File: src/rtl/alu_seq.sv
// alu_seq: handshaked RV32I integer ALU with an iterative barrel shifter
module alu_seq #(
  parameter int WIDTH      = 32,
  parameter int SHIFT_STEP = 1
) (
  input  logic             clk_i,
  input  logic             rst_i,
  input  logic             valid_i,
  output logic             ready_o,
  input  logic [WIDTH-1:0] operand_1_i,
  input  logic [WIDTH-1:0] operand_2_i,
  input  logic [2:0]       funct3_i,
  input  logic [6:0]       funct7_i,
  output logic             valid_o,
  input  logic             ready_i,
  output logic [WIDTH-1:0] result_o
);
  localparam int CW = $clog2(WIDTH);
  localparam logic [CW:0] STEP = (CW+1)'(SHIFT_STEP);
  typedef enum logic [1:0] {IDLE, SHIFT, DONE} state_t;
  state_t state_q, state_d;
  logic [WIDTH-1:0] res_q, res_d, alu, shifted;
  logic signed [WIDTH-1:0] sra_v;
  logic [CW-1:0] rem_q, rem_d, shamt;
  logic [CW:0] amt;
  logic left_q, left_d, arith_q, arith_d, accept, last, is_shift, unused_f7;
  assign unused_f7 = ^{funct7_i[6], funct7_i[4:0]};
  assign ready_o = (state_q == IDLE) || (state_q == DONE && ready_i);
  assign valid_o = (state_q == DONE);
  assign result_o = res_q;
  assign accept = valid_i && ready_o;
  assign shamt = operand_2_i[CW-1:0];
  assign is_shift = (funct3_i == 3'b001) || (funct3_i == 3'b101);
  // single-cycle result for the accepted op; a shift by zero passes operand_1 through
  always_comb begin
    alu = '0;
    case (funct3_i)
      3'b000: alu = funct7_i[5] ? operand_1_i + ~operand_2_i + WIDTH'(1) : operand_1_i + operand_2_i;
      3'b010: alu = WIDTH'($signed(operand_1_i) < $signed(operand_2_i));
      3'b011: alu = WIDTH'(operand_1_i < operand_2_i);
      3'b100: alu = operand_1_i ^ operand_2_i;
      3'b110: alu = operand_1_i | operand_2_i;
      3'b111: alu = operand_1_i & operand_2_i;
      default: alu = operand_1_i;
    endcase
  end
  // one shifter step of at most SHIFT_STEP bits; arithmetic shift keeps the original sign in the MSB
  always_comb begin
    last = {1'b0, rem_q} <= STEP;
    amt = last ? {1'b0, rem_q} : STEP;
    sra_v = $signed(res_q) >>> amt;
    shifted = left_q ? res_q << amt : arith_q ? sra_v : res_q >> amt;
  end
  // next-state: accept has priority, otherwise retire the result or advance the shift
  always_comb begin
    state_d = state_q;
    res_d = res_q;
    rem_d = rem_q;
    left_d = left_q;
    arith_d = arith_q;
    if (accept) begin
      state_d = (is_shift && shamt != '0) ? SHIFT : DONE;
      res_d = (is_shift && shamt != '0) ? operand_1_i : alu;
      rem_d = is_shift ? shamt : '0;
      left_d = funct3_i == 3'b001;
      arith_d = funct7_i[5];
    end else if (state_q == DONE && ready_i) begin
      state_d = IDLE;
    end else if (state_q == SHIFT) begin
      res_d = shifted;
      rem_d = rem_q - amt[CW-1:0];
      state_d = last ? DONE : SHIFT;
    end
  end
  // state and datapath registers
  always_ff @(posedge clk_i) begin
    if (rst_i) begin
      state_q <= IDLE;
      res_q <= '0;
      rem_q <= '0;
      left_q <= 1'b0;
      arith_q <= 1'b0;
    end else begin
      state_q <= state_d;
      res_q <= res_d;
      rem_q <= rem_d;
      left_q <= left_d;
      arith_q <= arith_d;
    end
  end
endmodule

File: config.mk
export PLATFORM = asap7
export DESIGN_NAME = alu_seq
export DESIGN_NICKNAME = d
export VERILOG_FILES = /design/src/rtl/alu_seq.sv
export SDC_FILE = /design/constraint.sdc
export NUM_CORES = 1
export LEC_CHECK = 0
export BUFFER_PORTS_ARGS = -buffer_cell BUFx2_ASAP7_75t_R
export CORE_MARGIN = 1.5
export CORE_UTILIZATION = 61
export CORNER = WC
export CTS_BUF_LIST = BUFx8_ASAP7_75t_R
export CTS_CLUSTER_SIZE = 16
export DETAILED_ROUTE_END_ITERATION = 6
export HOLD_SLACK_MARGIN = 2.0
export PLACE_DENSITY = 0.89
export SLEW_MARGIN = 20
export SYNTH_ARGS = -nofsm -noshare
export SYNTH_HDL_FRONTEND = slang
export SYNTH_SLANG_ARGS = --single-unit
File: constraint.sdc
# times in ps, capacitances in fF
create_clock -name clk_i -period 690 [get_ports clk_i]
set_input_delay 0 -clock clk_i [delete_from_list [all_inputs] [get_ports clk_i]]
set_output_delay 0 -clock clk_i [all_outputs]
set_load 1 [all_outputs]
# ---- Yosys cells after proc, flatten, opt, wreduce, memory -nomap -nowiden
# Index checks and enable logic that the tools add are counted.
dict set report word_totals {
  ff_bits 41
  latch_bits 0
  mem_bits_rw 0
  mem_bits_ro 0
  word_cells 58
  memories 0
}
dict set report op_classes {
  addsub 4
  mul 0
  div 0
  n_lt_le_gt_ge 3
  eq_ne 10
  shift 3
  n_mux 18
  bitwise_logic 4
  n_reduce_logical 11
}
# op count
set op_table {}
lappend op_table {{2-to-1 mux 32 bit} 7}
lappend op_table {{case mux 32 bit (6 select lines)} 1}
lappend op_table {{adder 32 bit} 2}
lappend op_table {{less-than comparator 32 bit} 2}
lappend op_table {{adder 32 x 1 -> 32 bit (second input constant)} 1}
lappend op_table {{AND 32 bit} 1}
lappend op_table {{inverter 32 bit} 1}
lappend op_table {{OR 32 bit} 1}
lappend op_table {{left shift 32 x 5 -> 32 bit} 1}
lappend op_table {{>> shifter 32 x 5 -> 32 bit} 1}
lappend op_table {{>>> shifter 32 x 5 -> 32 bit} 1}
lappend op_table {{bitwise XOR 32 bit} 1}
lappend op_table {{2-to-1 mux 5 bit} 5}
lappend op_table {{equality test 3 bit (second input constant)} 4}
lappend op_table {{2-to-1 mux 2 bit} 5}
lappend op_table {{equality test 3 x 2 -> 1 bit (second input constant)} 2}
lappend op_table {{<= comparator 5 x 1 -> 1 bit (second input constant)} 1}
lappend op_table {{nonzero test 5 bit} 1}
lappend op_table {{subtractor 5 bit} 1}
lappend op_table {{equality test 3 x 1 -> 1 bit (second input constant)} 1}
lappend op_table {{logical AND 1 bit} 3}
lappend op_table {{logical NOT 3 bit} 1}
lappend op_table {{nonzero test 3 bit} 1}
lappend op_table {{equality test 2 x 1 -> 1 bit (second input constant)} 1}
lappend op_table {{6 further kinds} 7}

# ---- Depth between registers and ports, before layout
# Gate-level depths: netlist (run 1).
dict set report logic_depth {
  word_depth 8
  mapped_depth 16
  mapped_depth_nobuf 15
}

# ---- Worst setup path before layout (run 1)
# Ideal clock, no wire load.
dict set report synth_path {
  path_kind {input to register}
  from {in operand_1_i[7]}
  to {reg res_q[0], in the netlist result_o[0]}
  setup_ps 8.6
  t_arrival_ps 611.0
  path_slack_ps 70.4
  stages 16
  cell_sequence {BUFx3 -> XOR2x2 -> OR2x2 -> OR3x1 -> AOI21x1 -> AO21x1 -> AOI21x1 -> OA211x2 -> OA22x2 -> MAJx2 -> FAx1 -> OA21x2 -> AOI21x1 -> OA21x2 -> OR4x1 -> AND3x1}
}
dict set report synth_via {
  elab_chain_len 4
  word_cells_on_any_way 5
}
# item line
set synth_rtl {}
lappend synth_rtl {{from (decl)} 10} ;# input logic [WIDTH-1:0] operand_1_i,
lappend synth_rtl {{less-than comparator 32 bit, on equally long branches} {40, 39}}
lappend synth_rtl {{case mux 32 bit (6 select lines) (*)} 37} ;# case (funct3_i)
lappend synth_rtl {{2-to-1 mux 32 bit (*)} 63} ;# res_d = (is_shift && shamt != '0) ? operand_1_i : alu;
lappend synth_rtl {{2-to-1 mux 32 bit (*)} 61} ;# if (accept) begin
lappend synth_rtl {{to (signal assigned)} 85} ;# res_q <= res_d;
lappend synth_rtl {{to (decl)} 22} ;# logic [WIDTH-1:0] res_q, res_d, alu, shifted;
# Mark *: on every way between the ends. The rest lies on a longest branch, timed or not.
# A chain may end at the register's enable or synchronous reset.

# ---- Worst setup path after layout (run 1)
dict set report layout_path {
  from {in operand_2_i[4]}
  to {reg res_q[0], in the netlist result_o[0]}
}
dict set report layout_via {
  elab_chain_len 4
  word_cells_on_any_way 7
}
# item line
set layout_rtl {}
lappend layout_rtl {{from (decl)} 11} ;# input logic [WIDTH-1:0] operand_2_i,
lappend layout_rtl {{less-than comparator 32 bit, or another cell as far along} 40} ;# 3'b011: alu = WIDTH'(operand_1_i < operand_2_i);
lappend layout_rtl {{case mux 32 bit (6 select lines) / logical AND 1 bit (equally long branches)} {37, 63}}
lappend layout_rtl {{2-to-1 mux 32 bit (*)} 63}
lappend layout_rtl {{2-to-1 mux 32 bit (*)} 61}
# Marks and branches as above.

==> results of run 1 <==
==> sequential cells by signal (all words and copies together) (netlist names) <==
name,flops
arith_q,1
state_q,2
rem_q,5
left_q,1
result_o,32
==> where the power goes <==
group | internal, mW | leakage, nW | switching (mW) | total (mW)
Clock | 0.0210 | 20.7 | 0.0204 | 0.0414
Combinational | 0.100 | 1340 | 0.102 | 0.204
Sequential | 0.0659 | 112 | 0.00774 | 0.0738
==> final cells by class <==
class,count,area (um^2),share of cell area
Clock buffer,5,0.8748,0.006501
Inverter,113,4.943,0.03673
Sequential cell,41,11.96,0.08884
Clock inverter,3,0.2624,0.001950
Multi-Input combinational cell,920,103.5,0.7691
Timing Repair Buffer,136,9.944,0.07389
Tap cell,106,3.091,0.02297
==> path summary, 6_finish.rpt <==
| kind | from | to | slack, ps | cells after the start |
|---|---|---|---|---|
| max | operand_2_i[4] | result_o[0] | 121 | 17 |
| min | valid_i | result_o[13] | 8 | 3 |
| max reg2reg | rem_q[2] | result_o[16] | 129 | 8 |
| min reg2reg | result_o[2] | result_o[2] | 95 | 1 |
==> layer usage <==
metal	part of all wire	vias to the layer above	track usage
M1	-	4322	-
M2	0.32	6082	0.2826
M3	0.48	1038	0.2579
M4	0.16	117	0.03682
M5	0.038	4	0.03046
M6	0.00089	0	0
M7	0	-	0
==> worst min-delay path, cell delays in order <==
cell and delay [ps]:
BUFx2 28, AND3x1 35, AO21x1 35
==> cells in the final DEF, fill, tap and decap left out, drive strengths merged, types with 2 or more instances in the layout <==
master / synthesis / layout
OA31: 6 / 6
AO32: 9 / 9
AOI211: 14 / 14
AND3: 69 / 69
BUF: 116 / 141
OA222: 9 / 9
OR5: 2 / 2
OAI22: 9 / 9
MAJ: 58 / 58
NAND3: 3 / 3
INV: 113 / 116
DFFHQN: 41 / 41
OA211: 73 / 73
OAI21: 25 / 25
NAND2: 53 / 53
AND4: 21 / 21
AO221: 27 / 27
XNOR2: 29 / 29
NOR2: 25 / 25
AO22: 14 / 14
AND5: 3 / 3
AOI22: 2 / 2
AOI21: 26 / 26
AO211: 4 / 4
AO21: 129 / 129
AO31: 14 / 14
OR2: 30 / 30
NOR3: 7 / 7
AND2: 98 / 98
OA21: 66 / 66
AOI221: 4 / 4
OR4: 7 / 7
XOR2: 39 / 39
OR3: 40 / 40
==> cell families (layout without fill, tap and decap cells) <==
family          count (synthesis)  in the layout
flops                          41             41
compound gates                435            435
xor+xnor                       68             68
simple gates                  358            358
fa+ha+maj                      59             59
buf+inv                       229            257
==> results.txt, run 1 <==
Async SR Flop Fraction: 0
crit path DAT: 634 ps
Hold Crit Class: input pin to register
register area share after synthesis: 0.09228
DIE HEIGHT: 17.57 um
cell with the most instances after synthesis: AO21x1
placed insts: 1312
Routed Antenna Nets: 0
critical path class: input pin to register
overall power: 0.3188 mW
via count: 11560
Slew headroom: 0.2757
DR WL M4: 534 um
Sink Count: 41
final WL: 3356 um
gr ovfl total: 0
CP Capture Type: register
XOR/XNOR Fraction of Synth Area: 0.08474
total CTS buffers: 5
smallest hold slack: 8.012 ps
TNS Setup: 0 ps
Final Hold Fails: 0
# rows: 53
post-layout min period: 568.7 ps
Post-Syn Area: 129.6 um^2
Avg Inst Size Synth: 0.1089 um^2
M3 WL post-DR: 1612 um
largest net degree at the start of global routing: 49
Crit path largest cell delay: 57 ps
die area: 308.8 um^2
cell type with the largest total area after synthesis: DFFHQNx1
compound-cell area share of the yosys netlist: 0.4011
Yosys reg bits: 41
Max Cap Viol: 0
ratio of cells with drive above 1 in the final layout: 0.4713
hpwl dp: 2698 um
wire per inst: 2.535 um
CP max stage cell: OR4x1
Synth Flop Type: DFFHQNx1
initial core utilization: 0.6233
1st-iter DRT viols: 316
CTS Hold Bufs: 4
Area after DPL: 133.1 um^2
simple-gate share of the synthesized area: 0.2528
Max Root-Sink Buffers: 2
PwrDens: 2369 nW/um^2
endpoints failing setup: 0
Required @ worst endpoint: 756 ps
final core area utilization: 0.6474
worst path bufs/invs: 3
drt drc: 0
GRT Total Usage: 0.1256
syn_nets: 1269
Antenna Cells: 0
top post-synthesis cells by area: DFFHQNx1 (9.2%), AO21x1 (8.7%), AND2x2 (6.6%)
root buffer cell: BUFx8
Max Slew Vio Count: 0
outcome: finished clean
port buffer count: 105
period utilization: 0.8242
vias per std cell: 8.733
pre-CTS WS: 51.49 ps
RSZ-0062 raised after global routing: no
main combinational cell family by area after synthesis: compound AO/OA/AOI/OAI gates
Worst-path clk slew: 25 ps
Crit Path Max Fanout: 10
peak supply drop: 1.280 mV
Pre-antenna DRT Iters: 4
H-tree depth: 2
Routability Congestion: 0.6398
Commonest cells post-synth: AO21x1 (129), INVx1 (113), AND2x2 (98), BUFx2 (92), OA211x2 (73)
clock latency on the worst-skew pair: 70 ps
fmax: 1758 MHz
final cell count without fillers: 1324
cells along the critical path: BUFx2 -> BUFx2 -> INVx1 -> AO21x1 -> AOI22x1 -> NAND3x1 -> AO21x1 -> AOI21x1 -> OA211x2 -> OA22x2 -> MAJx2 -> FAx1 -> OA21x2 -> AOI21x1 -> OA21x2 -> OR4x1 -> AND3x1
I/O pin total: 112
Setup Buffers After CTS: 0
Leak Pwr: 1472 nW
CTS tree: built
Clock Skew: 3.595 ps
first-pass GRT wire length: 5037 um
wl on M2: 1079 um
Layout Area Growth over Synthesis: 3.871%
post-layout instance area: 134.6 um^2
Final Worst Setup Slack: 121.3 ps
post_cts resized: 0
Core Region: 207.9 um^2
vias in the first global route: 10010
adder-cell share of the synthesized area: 0.06032
chip width: 17.57 um
Fillers: 1127
nets: 1296
Synth Warn #: 1
Yosys cell types: 48
cells after synthesis: 1190
startpoint types: input pin
Slew @ Worst Pin: 231.8 ps
Yosys top cell area share: 0.09228
Top delay family on crit path: compound AO/OA/AOI/OAI gates
No activity file was read; power rests on OpenSTA's default activity.
==> run 2: changes to the inputs <==
==> constraint.sdc (replaced) <==
# times in ps, capacitances in fF
create_clock -name clk_i -period 588 [get_ports clk_i]
set_input_delay 0 -clock clk_i [delete_from_list [all_inputs] [get_ports clk_i]]
set_output_delay 0 -clock clk_i [all_outputs]
set_load 1 [all_outputs]
==> run 2 against run 1 <==
Net effect: worst hold slack got worse by 1.6 ps; die area unchanged; setup slack got worse by 84 ps; design area grew 5.2%; core utilization up 3.4 points; critical endpoint is now result_o[31]; largest cell class unchanged.
==> results.txt, run 2 (synthesized netlist as in run 1, its figures left out) <==
outcome: finished clean
hold path cells: 3 (unchanged)
max reg flops: 32 (unchanged)
via count: 12150 (+5.1%)
reg2reg setup slack: 48 ps (-80 ps)
Required @ worst endpoint: 652 ps (-104 ps)
port buffer count: 105 (unchanged)
Leak Pwr: 1570 nW (+6.7%)
1st-iter DRT viols: 297 (-6.0%)
H-tree depth: 2 (unchanged)
DIE HEIGHT: 17.57 um (unchanged)
area of the multi-input gates: 103.5 um^2 (about the same)
post_cts resized: 0 (unchanged)
Max Cap Viol: 0 (unchanged)
TNS Setup: 0 ps (unchanged)
Layout Area Growth over Synthesis: 9.295%
largest net degree at the start of global routing: 49 (unchanged)
Final Hold Fails: 0 (unchanged)
clock latency on the worst-skew pair: 70 ps (about the same)
internal power: 0.2282 mW (+22%)
Worst Hold Path EP: result_o[13]
Final Worst Setup Slack: 37.67 ps (-83.61 ps)
crit path DAT: 614 ps (-20 ps)
Hold Crit Class: input pin to register
Max Root-Sink Buffers: 2 (unchanged)
R2R depth: 8 (unchanged)
post-layout min period: 550.3 ps
CTS Hold Bufs: 4 (unchanged)
net switching power: 0.1567 mW (+20%)
Routability Congestion: 0.6458 (+0.94%)
root buffer cell: BUFx8
Clock power frac: 0.127 (-0.003)
Net Sw Frac: 0.4054 (-0.002929)
combinational share of power: 0.649 (+0.010)
vias in the first global route: 10490 (+4.8%)
worst hold path startpoint: valid_i
period utilization: 0.9359
initial core utilization: 0.6233 (unchanged)
chip width: 17.57 um (unchanged)
Slew headroom: 0.3386 (+0.06290)
Fillers: 1044 (-7.4%)
startpoint types: input pin
RSZ-0062 raised after global routing: no
ratio of cells with drive above 1 in the final layout: 0.5103 (+0.03903)
wire per inst: 2.435 um (-3.9%)
smallest hold slack: 6.430 ps (-1.581 ps)
fmax: 1817 MHz
CTS tree: built
Crit Path Max Fanout: 2 (-8)
pre-CTS WS: -27.04 ps (-78.53 ps)
commonest non-fill, non-tap cell in the layout: BUFx2
most frequent cells in the layout: BUFx2 (220), AO21x1 (128), INVx1 (112)
Pre-antenna DRT Iters: 6 (+2)
total CTS buffers: 5 (unchanged)
Sink Count: 41 (unchanged)
PwrDens: 2729 nW/um^2 (+15%)
# rows: 53 (unchanged)
Slew @ Worst Pin: 211.7 ps (-20.13 ps)
Max Slew Vio Count: 0 (unchanged)
endpoints failing setup: 0 (unchanged)
vias per std cell: 8.574 (-1.8%)
reg-to-reg endpoint: result_o[30]
die area: 308.8 um^2 (unchanged)
Core Region: 207.9 um^2 (unchanged)
peak supply drop: 1.915 mV (+50%)
GRT Total Usage: 0.1306 (+0.005014)
nets: 1389 (+7.2%)
Seq. cell area: 11.96 um^2 (unchanged)
Reg2Reg Launch Point: rem_q[2]
drt drc: 0 (unchanged)
hpwl dp: 2809 um (+4.1%)
Flop pwr share: 0.224 (-0.007)
post-layout instance area: 141.6 um^2 (+5.2%)
Area after DPL: 140.2 um^2 (+5.3%)
first-pass GRT wire length: 5271 um (+4.6%)
I/O pin total: 112 (unchanged)
gr ovfl total: 0 (unchanged)
CP Capture Type: register
Clock Skew: 4.080 ps (+0.4851 ps)
Antenna Cells: 0 (unchanged)
critical path class: input pin to register
Worst-path clk slew: 26 ps (about the same)
Setup Buffers After CTS: 0 (unchanged)
Routed Antenna Nets: 0 (unchanged)
final WL: 3450 um (+2.8%)
overall power: 0.3864 mW (+21%)
==> run 2: how the worst max path moves through the flow <==
stage / start / endpoint / slack (ps) / depth (start not counted)
floorplan: operand_1_i[7] / result_o[0] / -2 / 16
global placement: operand_1_i[3] / result_o[0] / -20 / 16
detailed placement: operand_2_i[3] / result_o[31] / -27 / 15
CTS: operand_2_i[3] / result_o[31] / 45 / 15
global route: operand_2_i[3] / result_o[31] / 29 / 15
finish: operand_2_i[3] / result_o[31] / 38 / 15
==> run 2: layer usage <==
metal  routed length, um  vias up  global-route usage  part of all wire
M1                     -     4508                   -                 -
M6                     8        0                   0            0.0023
M3                  1683     1178              0.2715              0.49
M4                   559      131             0.03286              0.16
M7                     0        -                   0                 0
M5                   123        4             0.02888             0.036
M2                  1076     6328              0.2974              0.31
==> run 2: cell type report <==
class / instances / area share
well taps: 106 / 0.02183
clock buffers: 5 / 0.006178
multi-input cells: 920 / 0.7311
clock inverters: 3 / 0.001853
repair buffers: 229 / 0.1196
inverters: 113 / 0.03501
flip-flops and latches: 41 / 0.08443
==> run 2: through the flow <==
stage               utilization  cells
global route             0.6812   1417
floorplan                     -   1190
finish                   0.6812   1417
detailed placement       0.6743   1405
CTS                      0.6812   1417
global placement         0.6743   1405
==> run 2: worst max-delay path, cell delays in order <==
cell and delay [ps]:
BUFx2 27, XOR2x2 43, AO211x2 38, AO221x1 58, NAND3x1 27, AO21x2 41, AOI21x1 19, OA211x2 51
OA22x2 41, MAJx2 44, FAx1 60, AO32x1 51, AO21x1 36, AO21x1 35, AO22x1 40
==> run 2: power groups by stage <==
stage	clock network (mW)	registers (mW)	logic, mW
6_report	0.0492	0.0866	0.251
5_1_grt	0.0508	0.0871	0.259
4_1_cts	0.0489	0.0865	0.247
3_5_place_dp	0	0.0887	0.246
3_3_place_gp	0	0.0884	0.243
2_1_floorplan	0	0.0871	0.205
==> run 3: changes to the inputs <==
--- a/config.mk
+++ b/config.mk
@@ -5,6 +5,7 @@
 export SDC_FILE = /design/constraint.sdc
 export NUM_CORES = 1
 export LEC_CHECK = 0
+export ABC_CLOCK_PERIOD_IN_PS = 588
 export BUFFER_PORTS_ARGS = -buffer_cell BUFx2_ASAP7_75t_R
 export CORE_MARGIN = 1.5
 export CORE_UTILIZATION = 61
@@ -13,7 +14,7 @@
 export CTS_CLUSTER_SIZE = 16
 export DETAILED_ROUTE_END_ITERATION = 6
 export HOLD_SLACK_MARGIN = 2.0
-export PLACE_DENSITY = 0.89
+export PLACE_DENSITY_LB_ADDON = 0.2
 export SLEW_MARGIN = 20
 export SYNTH_ARGS = -nofsm -noshare
 export SYNTH_HDL_FRONTEND = slang
==> constraint.sdc (replaced) <==
# times in ps, capacitances in fF
create_clock -name clk_i -period 588 [get_ports clk_i]
set_input_delay 88.2 -clock clk_i [delete_from_list [all_inputs] [get_ports clk_i]]
set_output_delay 88.2 -clock clk_i [all_outputs]
set_load 1 [all_outputs]
==> run 3 against run 2 <==
Net effect: the run now ends with setup timing unresolved; worst hold slack better by 60 ps; core utilization up 4.4 points; die area unchanged; combinational power up 6%; critical path type unchanged; highest routed layer unchanged.
==> results.txt, run 3 (synthesized netlist as in run 1, its figures left out) <==
Antenna Cells: 0 (unchanged)
worst hold path startpoint: ready_i
Flop pwr share: 0.218 (-0.006)
Slew @ Worst Pin: 194.1 ps (-17.53 ps)
H-tree depth: 2 (unchanged)
CP Capture Type: register
PwrDens: 2646 nW/um^2 (-3.1%)
CTS tree: built
Reg2Reg Launch Point: rem_q[2]
GRT Total Usage: 0.1403 (+0.009724)
root buffer cell: BUFx8
net switching power: 0.1587 mW (+1.3%)
Clock Skew: 2.629 ps (-1.451 ps)
max reg flops: 32 (unchanged)
nets: 1502 (+8.1%)
Slew headroom: 0.3933 (+0.05477)
Pre-antenna DRT Iters: 4 (-2)
endpoints failing setup: 2 (+2)
period utilization: 1.077 (+0.1414)
Worst Hold Path EP: state_q[1]
critical path class: input pin to register
gr ovfl total: 0 (unchanged)
CTS Hold Bufs: 0 (-4)
Final Hold Fails: 0 (unchanged)
Crit Path Max Fanout: 2 (unchanged)
Required @ worst endpoint: 650 ps (about the same)
startpoint types: input pin
vias in the first global route: 10880 (+3.7%)
ratio of cells with drive above 1 in the final layout: 0.5492 (+0.03893)
Hold Crit Class: input pin to register
Max Slew Vio Count: 0 (unchanged)
first-pass GRT wire length: 5557 um (+5.4%)
vias per std cell: 8.200 (-4.4%)
crit path DAT: 696 ps (+82 ps)
die area: 308.8 um^2 (unchanged)
Max Root-Sink Buffers: 2 (unchanged)
Routability Congestion: 0.6795 (+5.2%)
final WL: 3717 um (+7.7%)
Core Region: 207.9 um^2 (unchanged)
Clock power frac: 0.112 (-0.015)
placed insts: 1521 (+8.3%)
R2R depth: 8 (unchanged)
DIE HEIGHT: 17.57 um (unchanged)
Routed Antenna Nets: 0 (unchanged)
outcome: finished, violations left
RSZ-0062 raised after global routing: yes
port buffer count: 105 (unchanged)
worst setup path startpoint: operand_1_i[4]
failing checks: setup timing
# rows: 53 (unchanged)
most frequent cells in the layout: BUFx2 (314), AO21x1 (128), INVx1 (112)
Max Cap Viol: 0 (unchanged)
clock latency on the worst-skew pair: 68 ps (-2 ps)
wire per inst: 2.433 um (about the same)
internal power: 0.2384 mW (+4.5%)
initial core utilization: 0.6233 (unchanged)
combinational share of power: 0.670 (+0.021)
fmax: 1579 MHz (-13%)
hold path cells: 3 (unchanged)
post-layout min period: 633.5 ps (+83.17 ps)
commonest non-fill, non-tap cell in the layout: BUFx2
largest net degree at the start of global routing: 28 (-43%)
I/O pin total: 112 (unchanged)
Net Sw Frac: 0.3979 (-0.007447)
Final Worst Setup Slack: -45.50 ps (-83.17 ps)
hpwl dp: 3023 um (+7.6%)
via count: 12530 (+3.1%)
1st-iter DRT viols: 330 (+11%)
chip width: 17.57 um (unchanged)
peak supply drop: 1.432 mV (-25%)
Sink Count: 41 (unchanged)
drt drc: 0 (unchanged)
Worst-path clk slew: 23 ps (-3 ps)
reg2reg setup slack: 41 ps (-7 ps)
Leak Pwr: 1730 nW (+10%)
Layout Area Growth over Synthesis: 16.37%
total CTS buffers: 5 (unchanged)
TNS Setup: -81.21 ps (-81.21 ps)
final cell count without fillers: 1528 (+7.8%)
reg-to-reg endpoint: result_o[16]
[run 3: cell types whose count changed in the layout (fill, tap and decap cells not counted)]
cell / previous run / this run
AND2x2: 98 / 97
AND2x4: 0 / 1
AND4x1: 18 / 17
AND4x2: 3 / 4
BUFx12f: 0 / 2
BUFx2: 220 / 314
BUFx3: 6 / 16
BUFx5: 2 / 1
BUFx6f: 1 / 9
INVx2: 1 / 2
INVx3: 1 / 0
INVx4: 1 / 0
INVx5: 1 / 0
[run 3: worst max-delay path by stage]
stage / to / slack (ps) / cells past startpoint
6_report: result_o[0] / -46 / 16
5_1_grt: result_o[0] / -57 / 16
4_1_cts: result_o[0] / -45 / 16
3_5_place_dp: result_o[0] / -116 / 16
3_3_place_gp: result_o[0] / -110 / 16
2_1_floorplan: result_o[0] / -90 / 16
[run 3: worst max-delay path, stage by stage]
cell,delay (ps)
BUFx12f,20
XOR2x2,41
AO211x2,38
AO221x1,59
NAND3x1,31
AO21x2,41
AOI21x1,21
OA211x2,51
OA22x2,41
MAJx2,43
FAx1,32
OA21x2,44
AOI21x1,14
OA21x2,41
OR4x1,59
AND3x1,30
[run 3: repair_timing]
item                                   4_1_cts  5_1_grt
setup buffers                                0        1
pin swaps                                   11        7
endpoints found under the hold margin        0        0
setup endpoints to repair                    2        4
resized for setup                           14        3
[run 3: cell type report]
class | count | area, um^2
Inverter | 113 | 4.957
Clock buffer | 5 | 0.8748
Timing Repair Buffer | 342 | 26.24
Tap cell | 106 | 3.091
Sequential cell | 41 | 11.96
Fill cell | 1223 | 57.10
Multi-Input combinational cell | 920 | 103.6
Clock inverter | 1 | 0.05832
[run 3: metrics by stage]
step	power [mW]	setup WS, ps	area (um^2)	hold slack (ps)	utilization
floorplan	0.2923	-90.43	130.3	81.20	-
detailed placement	0.3513	-115.9	149.2	91.68	0.7176
CTS	0.3948	-45.49	150.6	65.92	0.7246
finish	0.3989	-45.50	150.8	66.64	0.7253
global placement	0.3491	-109.9	149.2	92.90	0.7176
global route	0.4095	-56.56	150.8	66.61	0.7253
[run 3: metal layers]
metal | vias to the layer above | global-route usage | wire [um]
M1 | 4734 | - | -
M2 | 6555 | 0.3305 | 1220
M3 | 1122 | 0.2918 | 1801
M4 | 115 | 0.02851 | 575
M5 | 4 | 0.02585 | 115
M6 | 0 | 0 | 4
M7 | - | 0 | 0
[run 3: power groups by stage]
stage | clock network (mW) | logic (mW) | registers (mW)
after floorplan | 0 | 0.205 | 0.0871
after global placement | 0 | 0.260 | 0.0888
after detailed placement | 0 | 0.262 | 0.0889
after CTS | 0.0439 | 0.264 | 0.0868
after global routing | 0.0460 | 0.276 | 0.0875
final | 0.0445 | 0.267 | 0.0871
